==> src/rtl/ebus_responder_if.sv <==
// ebus_responder_if -- EBUS handshake and data bundle between the EBOX side
// (master) and an I/O device responder (slave).
//
// Signals:
//   ebusDS      [0:6]   device select code from the EBOX
//   ebusFunc    [2:0]   function code: 0 CONO, 1 CONI, 2 DATAO, 3 DATAI, 4 PI-serve
//   ebusDemand          EBOX demand, four-phase request
//   ebusDataIn  [0:35]  muxed EBUS data seen by the responder
//   ebusXfer            responder transfer acknowledge
//   ebusDriving         responder requests the EBUS data mux
//   ebusDataOut [0:35]  responder data onto the bus, zero when not driving
//   ebusPI      [1:7]   priority-interrupt request lines

interface ebus_responder_if;
    logic [0:6]  ebusDS;
    logic [2:0]  ebusFunc;
    logic        ebusDemand;
    logic [0:35] ebusDataIn;
    logic        ebusXfer;
    logic        ebusDriving;
    logic [0:35] ebusDataOut;
    logic [1:7]  ebusPI;

    modport master (
        output ebusDS,
        output ebusFunc,
        output ebusDemand,
        output ebusDataIn,
        input  ebusXfer,
        input  ebusDriving,
        input  ebusDataOut,
        input  ebusPI
    );

    modport slave (
        input  ebusDS,
        input  ebusFunc,
        input  ebusDemand,
        input  ebusDataIn,
        output ebusXfer,
        output ebusDriving,
        output ebusDataOut,
        output ebusPI
    );
endinterface

==> src/rtl/ebus_responder.sv <==
// ebus_responder -- EBUS I/O device responder.
//
// Answers CONO / CONI / DATAO / DATAI demands addressed to DEV_NUM with a
// programmable response delay, latches write data for the device, snapshots
// device read data onto the bus, and raises one PI request line selected by
// the 3-bit PI assignment (PIA) written by CONO.
//
// Optional feature: define EBUS_PI_VECTOR_EN to enable PI-serve (function 4),
// which answers with the VECTOR parameter when the EBOX serves the level this
// device is requesting on. Without the macro function 4 is ignored.
//
// Ports:
//   clk          single clock, rising edge
//   CROBAR       synchronous active-high reset
//   ebus         ebus_responder_if.slave (select, function, demand, data in,
//                xfer, driving, data out, PI lines)
//   coniIn       [0:32] device status returned by CONI
//   dataiIn      [0:35] device data returned by DATAI
//   devIntReq    device interrupt request level
//   conoOut      [0:35] data latched by CONO
//   dataoOut     [0:35] data latched by DATAO
//   conoStrobe   one-cycle pulse when conoOut is loaded
//   dataoStrobe  one-cycle pulse when dataoOut is loaded
//   dataiAck     one-cycle pulse when dataiIn is snapshotted

module ebus_responder #(
    parameter logic [0:6]  DEV_NUM    = 7'o40,
    parameter int unsigned RESP_DELAY = 2
`ifdef EBUS_PI_VECTOR_EN
    ,
    parameter logic [0:35] VECTOR     = 36'o0
`endif
) (
    input  logic                   clk,
    input  logic                   CROBAR,
    ebus_responder_if.slave        ebus,
    input  logic [0:32]            coniIn,
    input  logic [0:35]            dataiIn,
    input  logic                   devIntReq,
    output logic [0:35]            conoOut,
    output logic [0:35]            dataoOut,
    output logic                   conoStrobe,
    output logic                   dataoStrobe,
    output logic                   dataiAck
);

    localparam logic [2:0] FN_CONO    = 3'd0;
    localparam logic [2:0] FN_CONI    = 3'd1;
    localparam logic [2:0] FN_DATAO   = 3'd2;
    localparam logic [2:0] FN_DATAI   = 3'd3;
`ifdef EBUS_PI_VECTOR_EN
    localparam logic [2:0] FN_PISERVE = 3'd4;
`endif

    localparam logic [3:0] DELAY_INIT = 4'(RESP_DELAY);

    typedef enum logic [1:0] {
        ST_IDLE,
        ST_WAIT,
        ST_XFER,
        ST_REL
    } state_t;

    state_t      state_q, state_d;
    logic        armed_q, armed_d;
    logic [2:0]  func_q, func_d;
    logic [3:0]  cnt_q, cnt_d;
    logic [2:0]  pia_q, pia_d;
    logic        xfer_q, xfer_d;
    logic        driving_q, driving_d;
    logic [0:35] data_out_q, data_out_d;
    logic [1:7]  pi_q, pi_d;
    logic [0:35] cono_q, cono_d;
    logic [0:35] datao_q, datao_d;
    logic        cono_stb_q, cono_stb_d;
    logic        datao_stb_q, datao_stb_d;
    logic        datai_ack_q, datai_ack_d;

    logic        sel_std;
    logic        sel_pi;
    logic        select_hit;

    // One request line per PI level; level 0 means "no interrupts assigned".
    function automatic logic [1:7] pi_lines(input logic [2:0] pia, input logic req);
        logic [1:7] lines;
        for (int i = 1; i <= 7; i++) begin
            lines[i] = req && (pia == 3'(i));
        end
        return lines;
    endfunction

    // Does the current bus cycle address this device with a function we serve?
    always_comb begin
        sel_std = (ebus.ebusDS == DEV_NUM) && (ebus.ebusFunc <= FN_DATAI);
`ifdef EBUS_PI_VECTOR_EN
        // PI-serve addresses by level only: ebusDS[4:6] carries the level being
        // served and must match the level this device is requesting on.
        sel_pi = (ebus.ebusFunc == FN_PISERVE) && devIntReq &&
                 (pia_q != 3'd0) && (ebus.ebusDS[4:6] == pia_q);
`else
        sel_pi = 1'b0;
`endif
        select_hit = ebus.ebusDemand && (sel_std || sel_pi);
    end

    always_comb begin
        state_d     = state_q;
        armed_d     = armed_q;
        func_d      = func_q;
        cnt_d       = cnt_q;
        pia_d       = pia_q;
        xfer_d      = xfer_q;
        driving_d   = driving_q;
        data_out_d  = data_out_q;
        cono_d      = cono_q;
        datao_d     = datao_q;
        cono_stb_d  = 1'b0;
        datao_stb_d = 1'b0;
        datai_ack_d = 1'b0;
        // PI lines lag PIA by one register stage, so a CONO that moves the
        // level swaps old and new lines on a single edge.
        pi_d        = pi_lines(pia_q, devIntReq);

        case (state_q)
            ST_IDLE: begin
                // A demand that is still high after a previous cycle (or
                // reset) must be seen low once before we answer again.
                if (!ebus.ebusDemand) begin
                    armed_d = 1'b1;
                end else if (armed_q && select_hit) begin
                    func_d  = ebus.ebusFunc;
                    cnt_d   = DELAY_INIT;
                    armed_d = 1'b0;
                    state_d = ST_WAIT;
                end
            end

            ST_WAIT: begin
                if (!ebus.ebusDemand) begin
                    // EBOX gave up before we answered: silent return to idle.
                    cnt_d   = 4'd0;
                    state_d = ST_IDLE;
                end else if (cnt_q == 4'd0) begin
                    state_d = ST_XFER;
                    xfer_d  = 1'b1;
                    case (func_q)
                        FN_CONO: begin
                            cono_d     = ebus.ebusDataIn;
                            cono_stb_d = 1'b1;
                            pia_d      = ebus.ebusDataIn[33:35];
                        end
                        FN_DATAO: begin
                            datao_d     = ebus.ebusDataIn;
                            datao_stb_d = 1'b1;
                        end
                        FN_CONI: begin
                            data_out_d = {coniIn, pia_q};
                            driving_d  = 1'b1;
                        end
                        FN_DATAI: begin
                            data_out_d  = dataiIn;
                            driving_d   = 1'b1;
                            datai_ack_d = 1'b1;
                        end
`ifdef EBUS_PI_VECTOR_EN
                        FN_PISERVE: begin
                            data_out_d = VECTOR;
                            driving_d  = 1'b1;
                        end
`endif
                        default: begin
                        end
                    endcase
                end else begin
                    cnt_d = cnt_q - 4'd1;
                end
            end

            ST_XFER: begin
                // Read data stays frozen at the entry snapshot until release.
                if (!ebus.ebusDemand) begin
                    xfer_d     = 1'b0;
                    driving_d  = 1'b0;
                    data_out_d = '0;
                    state_d    = ST_REL;
                end
            end

            ST_REL: begin
                state_d = ST_IDLE;
            end

            default: begin
                state_d = ST_IDLE;
            end
        endcase
    end

    always_ff @(posedge clk) begin
        if (CROBAR) begin
            state_q     <= ST_IDLE;
            armed_q     <= 1'b0;
            func_q      <= 3'd0;
            cnt_q       <= 4'd0;
            pia_q       <= 3'd0;
            xfer_q      <= 1'b0;
            driving_q   <= 1'b0;
            data_out_q  <= '0;
            pi_q        <= '0;
            cono_q      <= '0;
            datao_q     <= '0;
            cono_stb_q  <= 1'b0;
            datao_stb_q <= 1'b0;
            datai_ack_q <= 1'b0;
        end else begin
            state_q     <= state_d;
            armed_q     <= armed_d;
            func_q      <= func_d;
            cnt_q       <= cnt_d;
            pia_q       <= pia_d;
            xfer_q      <= xfer_d;
            driving_q   <= driving_d;
            data_out_q  <= data_out_d;
            pi_q        <= pi_d;
            cono_q      <= cono_d;
            datao_q     <= datao_d;
            cono_stb_q  <= cono_stb_d;
            datao_stb_q <= datao_stb_d;
            datai_ack_q <= datai_ack_d;
        end
    end

    assign ebus.ebusXfer    = xfer_q;
    assign ebus.ebusDriving = driving_q;
    assign ebus.ebusDataOut = data_out_q;
    assign ebus.ebusPI      = pi_q;
    assign conoOut          = cono_q;
    assign dataoOut         = datao_q;
    assign conoStrobe       = cono_stb_q;
    assign dataoStrobe      = datao_stb_q;
    assign dataiAck         = datai_ack_q;

endmodule

==> src/flat_wrapper.sv <==
// flat-port wrapper written by rule: the top's interface ports become plain ports
module ebus_responder_flat 
#(
    parameter logic [0:6]  DEV_NUM    = 7'o40,
    parameter int unsigned RESP_DELAY = 2

)
  (clk, CROBAR, coniIn, dataiIn, devIntReq, conoOut, dataoOut, conoStrobe, dataoStrobe, dataiAck, ebus_ebusDS, ebus_ebusFunc, ebus_ebusDemand, ebus_ebusDataIn, ebus_ebusXfer, ebus_ebusDriving, ebus_ebusDataOut, ebus_ebusPI);
  ebus_responder_if ebus_i ();
  input  logic clk;
  input  logic CROBAR;
  input  logic [0:32] coniIn;
  input  logic [0:35] dataiIn;
  input  logic devIntReq;
  output logic [0:35] conoOut;
  output logic [0:35] dataoOut;
  output logic conoStrobe;
  output logic dataoStrobe;
  output logic dataiAck;
  input wire logic [$bits(ebus_i.ebusDS)-1:0] ebus_ebusDS;
  input wire logic [$bits(ebus_i.ebusFunc)-1:0] ebus_ebusFunc;
  input wire logic [$bits(ebus_i.ebusDemand)-1:0] ebus_ebusDemand;
  input wire logic [$bits(ebus_i.ebusDataIn)-1:0] ebus_ebusDataIn;
  output wire logic [$bits(ebus_i.ebusXfer)-1:0] ebus_ebusXfer;
  output wire logic [$bits(ebus_i.ebusDriving)-1:0] ebus_ebusDriving;
  output wire logic [$bits(ebus_i.ebusDataOut)-1:0] ebus_ebusDataOut;
  output wire logic [$bits(ebus_i.ebusPI)-1:0] ebus_ebusPI;
  assign ebus_i.ebusDS = ebus_ebusDS;
  assign ebus_i.ebusFunc = ebus_ebusFunc;
  assign ebus_i.ebusDemand = ebus_ebusDemand;
  assign ebus_i.ebusDataIn = ebus_ebusDataIn;
  assign ebus_ebusXfer = ebus_i.ebusXfer;
  assign ebus_ebusDriving = ebus_i.ebusDriving;
  assign ebus_ebusDataOut = ebus_i.ebusDataOut;
  assign ebus_ebusPI = ebus_i.ebusPI;
  ebus_responder #(.DEV_NUM(DEV_NUM), .RESP_DELAY(RESP_DELAY)) u_core (.clk(clk), .CROBAR(CROBAR), .ebus(ebus_i), .coniIn(coniIn), .dataiIn(dataiIn), .devIntReq(devIntReq), .conoOut(conoOut), .dataoOut(dataoOut), .conoStrobe(conoStrobe), .dataoStrobe(dataoStrobe), .dataiAck(dataiAck));
endmodule
==> config.mk <==
export PLATFORM = ihp-sg13g2
export DESIGN_NAME = ebus_responder_flat
export DESIGN_NICKNAME = d
export VERILOG_FILES = /design/src/rtl/ebus_responder_if.sv /design/src/rtl/ebus_responder.sv /design/src/flat_wrapper.sv
export SDC_FILE = /design/constraint.sdc
export NUM_CORES = 1
export LEC_CHECK = 0
export ABC_AREA = 1
export BUFFER_PORTS_ARGS = -buffer_cell sg13g2_buf_2
export CAP_MARGIN = 15
export CORE_MARGIN = 22
export CORE_UTILIZATION = 50
export DETAILED_ROUTE_END_ITERATION = 6
export GPL_TIMING_DRIVEN = 0
export HOLD_SLACK_MARGIN = 0.08
export PLACE_DENSITY = 0.78
export SYNTH_ARGS = -nofsm -noshare
export SYNTH_HDL_FRONTEND = slang
export SYNTH_SLANG_ARGS = --single-unit
==> constraint.sdc <==
create_clock -name clk -period 1.64 [get_ports clk]
set_clock_uncertainty 0.2 [all_clocks]
set_input_delay 0.082 -clock clk [delete_from_list [all_inputs] [get_ports clk]]
set_output_delay 0.082 -clock clk [all_outputs]
set_load 0.01 [all_outputs]
== Yosys cells after proc, flatten, opt, wreduce, memory -nomap -nowiden ==
Cells that the tools add are included.
Cells by class
  add/sub/neg operators: 1
  magnitude comparators: 1
  equality and inequality tests: 24
  mux-type cells: 29
  bitwise gates (word level): 3
  reduce and logical (&&, ||, !) cells: 26
Operators with widths (count)
  36-bit one-hot mux with 2 select lines: 2
  36-bit two-way mux: 3
  4-bit AND reduction: 5
  4-bit two-way mux: 4
  3-bit by 2-bit == test with 1-bit output, second input constant: 4
  3-bit == test, second input constant: 4
  1-bit two-way mux: 11
  1-bit logical AND: 10
  2-bit two-way mux: 5
  5-bit AND reduction: 2
  2-bit != test, second input constant: 4
  2-bit one-hot mux with 4 select lines: 1
  4-bit one-hot mux with 2 select lines: 1
  7-bit by 6-bit == test with 1-bit output, second input constant: 1
  3-bit by 1-bit == test with 1-bit output, second input constant: 2
  2-bit by 1-bit != test with 1-bit output, second input constant: 3
  2-bit == test, second input constant: 2
  4-bit zero test: 1
  1-bit one-hot mux with 2 select lines: 2
  2-bit nonzero test: 2
  4-bit OR reduction: 1
  4-bit by 1-bit subtractor with 4-bit output, second input constant: 1
  3-bit by 2-bit <= comparator with 1-bit output, second input constant: 1
  3-bit zero test: 1
  other kinds (9): 11
Word-level totals
  bits in registers: 133
  bits of input ports: 119
  output and inout port bits: 120
  word-level logic and storage cells: 98

== Longest topological paths before layout ==
  word-level depth: 7
  mapped depth: 10
  depth with buffers taken out: 10

== Worst setup path after synthesis ==
OpenSTA, ideal clock, no wires.
  path kind: reg2reg
  start: register u_core.state_q[0]
  end: register u_core.data_out_q, in the netlist u_core.ebus.ebusDataOut[10]
  setup time: 0.128 ns
  arrival: 0.912 ns
  slack: 0.400 ns
  stages on the path, launching flop included: 11
  path buffers: 2
  period minus slack after synthesis: 1.240 ns
  cells stage by stage: dfrbpq_1 > inv_4 > nor2_2 > nand2_1 > nor2_2 > nor2_2 > nor2b_2 > buf_8 > buf_16 > nor2_2 > nor3_2
On the way
  longest elaborated chain between the ends: 3
RTL lines
  from (decl): line ebus_responder.sv:64  | state_t state_q, state_d;
  from (signal assigned): line ebus_responder.sv:216  | state_q <= state_d;
  2-bit by 1-bit == test with 1-bit output or 2-bit == test (tied branches): line ebus_responder.sv:124  | case (state_q)
  3-bit by 1-bit != test with 1-bit output (no source line) (tied with other cells)
  5-bit AND reduction (no source line)
  to (signal assigned): line ebus_responder.sv:223  | data_out_q <= data_out_d;
  to (decl): line ebus_responder.sv:71  | logic [0:35] data_out_q, data_out_d;
Several ways; a longest one is shown, not always the timed one.
A chain may end at the register's enable or synchronous reset.

==> results_dict.tcl <==
set metrics [dict create \
    wl_mm 38.1 \
    startpoint "CROBAR" \
    clk_pin_slew_ns 0.02 \
    ys_warn_count 1 \
    worst_pin_slew_ns 0.284 \
    final_cell_mix "269 x buf_2, 130 x tiehi, 128 x dlygate4sd3_1" \
    timing.final.crit_share_pct 96.3 \
    p_switching_uw 2510 \
    critPathCaptureType "flip-flop" \
    num_rows 40 \
    core_um2 23100 \
    final_cells 1304 \
    drc 0 \
    synth_area_per_cell_um2 16.6 \
    port_buffers 237 \
    hold-worst-slack_ns 0.0802 \
    via_count 7155 \
    drv_cap 0 \
    clkPwrFrac_pct 35.8 \
    period_minus_slack_ns 1.58 \
    slew_headroom_pct 88.7 \
    grt_max_degree 17 \
    power.internal_uw 8930 \
    rr_startpoint "u_core.cnt_q[0]$_SDFFE_PP0P_" \
    dr.pass1.iters 5 \
    drtAntennaViolNets 0 \
    cp.required_ns 1.68 \
    post_drt_wl_per_cell_um 29.3 \
    grt_usage_pct 13.0 \
    cts_buffers 49 \
    yosysTopAreaCellShare_pct 54.5 \
    swShare_pct 22.0 \
    syn2layout_area_growth_pct 62.4 \
    power_density_nw_per_um2 603 \
    peakVddDrop_mv 11.7 \
    hold_path_class "reg -> reg" \
    ys_ff_latch 130 \
    power_frac_comb_pct 19.6 \
    clk_latency_ns 0.36 \
    layout-drive-gt1-share_pct 33.5 \
    outcome "finished with violations" \
    seqPwrFrac_pct 44.6 \
    drt-vias-per-instance 5.49 \
    grt_pass1_vias 7257 \
    die_w_um 197 \
    cp-start-kind "primary input" \
    ios 239 \
    syn-cell-area_um2 11700 \
    drtIter0Drc 508 \
    critPathKind "in -> reg" \
    die_area_um2 38800 \
    grt_pass1_wl_mm 56.0 \
    synth_cell_types 27 \
    cts_root_buf "buf_8" \
    yosysSeqAreaShare_pct 54.5 \
    critPathMaxFanout 8 \
    power.total_uw 11400 \
    cts_max_path_buffers 3 \
    failed_checks "max-fanout violations" \
    htreeDepth 5 \
    nets 1423 \
    gp_congestion 0.603 \
    synth_cells 706 \
    max_freq_ghz 0.633 \
    drv_fanout 1 \
    antenna_cells 0 \
    finalSetupViolCount 0 \
    cts_tree "done" \
    hold_start "u_core.cnt_q[3]$_SDFFE_PP0P_" \
    arrival_ns 1.62 \
    static-leakage-power_uw 0.456 \
    slew_violations 0 \
    nWellTaps 0 \
    dp_hpwl_mm 24.9 \
    dp.cells 1121 \
    antenna_found_initial 0 \
    grt_overflow_total 0 \
    start_util_pct 50.6 \
    fp.dieH_um 197 \
    yosys-top-cells-area "dfrbpq_1 54%, a21oi_1 6.5%, o21ai_1 6.1%" \
    finalHoldViolCount 0 \
    yosysTopAreaCell "dfrbpq_1" \
    cts_sinks 130 \
    layout_commonest_cell "buf_2" \
]
## final timing paths
kind	slack [ns]	cells past startpoint	end
worst max-delay path	0.06	9	u_core.dataoOut[11]$_SDFFE_PP0P_
worst min-delay path	0.08	2	u_core.cnt_q[3]$_SDFFE_PP0P_
worst max register to register	0.08	10	u_core.dataoOut[16]$_SDFFE_PP0P_
worst min register to register	0.08	2	u_core.cnt_q[3]$_SDFFE_PP0P_
## registers in the layout, indices dropped and copies added (netlist names)
name	count
u_core.state_q	2
u_core.conoOut	36
u_core.dataoOut	36
u_core.conoStrobe	1
u_core.ebus.ebusPI	7
u_core.ebus.ebusDriving	1
u_core.armed_q	1
u_core.ebus.ebusDataOut	36
u_core.dataoStrobe	1
u_core.ebus.ebusXfer	1
u_core.func_q	3
u_core.dataiAck	1
u_core.cnt_q	4
## routing by layer
layer,vias to the layer above,global-route usage [%],wire [um]
Metal1,3460,-,-
Metal2,3358,34.2,20200
Metal3,335,18.6,15400
Metal4,2,1.06,2460
Metal5,-,0,15
## timing repair
action,in CTS,in global routing
pin swaps,2,3
endpoints found under the setup margin,104,101
setup buffers,2,3
hold buffers,128,1
gates cloned,0,0
hold endpoints to repair,130,1
gates resized for setup,25,42
## power groups by stage
stage	clock [uW]	combinational [uW]	sequential, uW
6_report	4100	2240	5110
5_1_grt	4270	2410	5130
4_1_cts	4090	2110	5080
3_5_place_dp	0	1880	5110
3_3_place_gp	0	1790	5100
2_1_floorplan	0	1090	5170
## kinds of logic (layout without fill, tap and decap cells)
| group | count (synthesis) | count (layout) | share of synthesized area, % |
|---|---|---|---|
| simple gates | 276 | 276 | 23.2 |
| other cells | 1 | 130 | 0.0621 |
| compound gates | 164 | 164 | 12.8 |
| buf+inv | 134 | 603 | 9.34 |
| flops | 130 | 130 | 54.5 |
| xor+xnor | 1 | 1 | 0.124 |
## layout make-up
type / instances / area, um^2
Fill cell: 808 / 4100
Buffer: 49 / 622
Multi-Input combinational cell: 441 / 4270
Clock inverter: 2 / 10.9
Sequential cell: 130 / 6380
Tie cell: 130 / 943
Timing Repair Buffer: 418 / 4780
Clock buffer: 49 / 1500
Inverter: 85 / 470
## through the flow
step / setup WS [ns] / utilization [%] / cell area, um^2 / TNS, ns
floorplan: 0.400 / - / 12600 / 0
global placement: 0.271 / 64.0 / 14800 / 0
detailed placement: -0.385 / 65.6 / 15100 / -13.77
CTS: 0.000548 / 81.5 / 18800 / 0
global route: -0.00201 / 82.2 / 19000 / -0.00201
finish: 0.0609 / 82.2 / 19000 / 0
## synthesized netlist by cell type (all sizes together)
| cell | n |
|---|---|
| buf | 49 |
| xor2 | 1 |
| and3 | 1 |
| and2 | 1 |
| tiehi | 1 |
| a21o | 1 |
| inv | 85 |
| nor2b | 42 |
| a22oi | 1 |
| nand2 | 25 |
| nor3 | 46 |
| o21ai | 78 |
| nand2b | 69 |
| a21oi | 84 |
| dfrbpq | 130 |
| nand3b | 1 |
| nand3 | 39 |
| nor2 | 52 |
## worst max-delay path, stage by stage
cell and delay [ns]:
dlygate4sd3_1 0.41, buf_2 0.11, buf_1 0.17, inv_1 0.09
buf_2 0.14, buf_2 0.13, o21ai_1 0.05, dlygate4sd3_1 0.38
a21oi_1 0.07
Note: power is estimated with default switching activity, not from simulation.
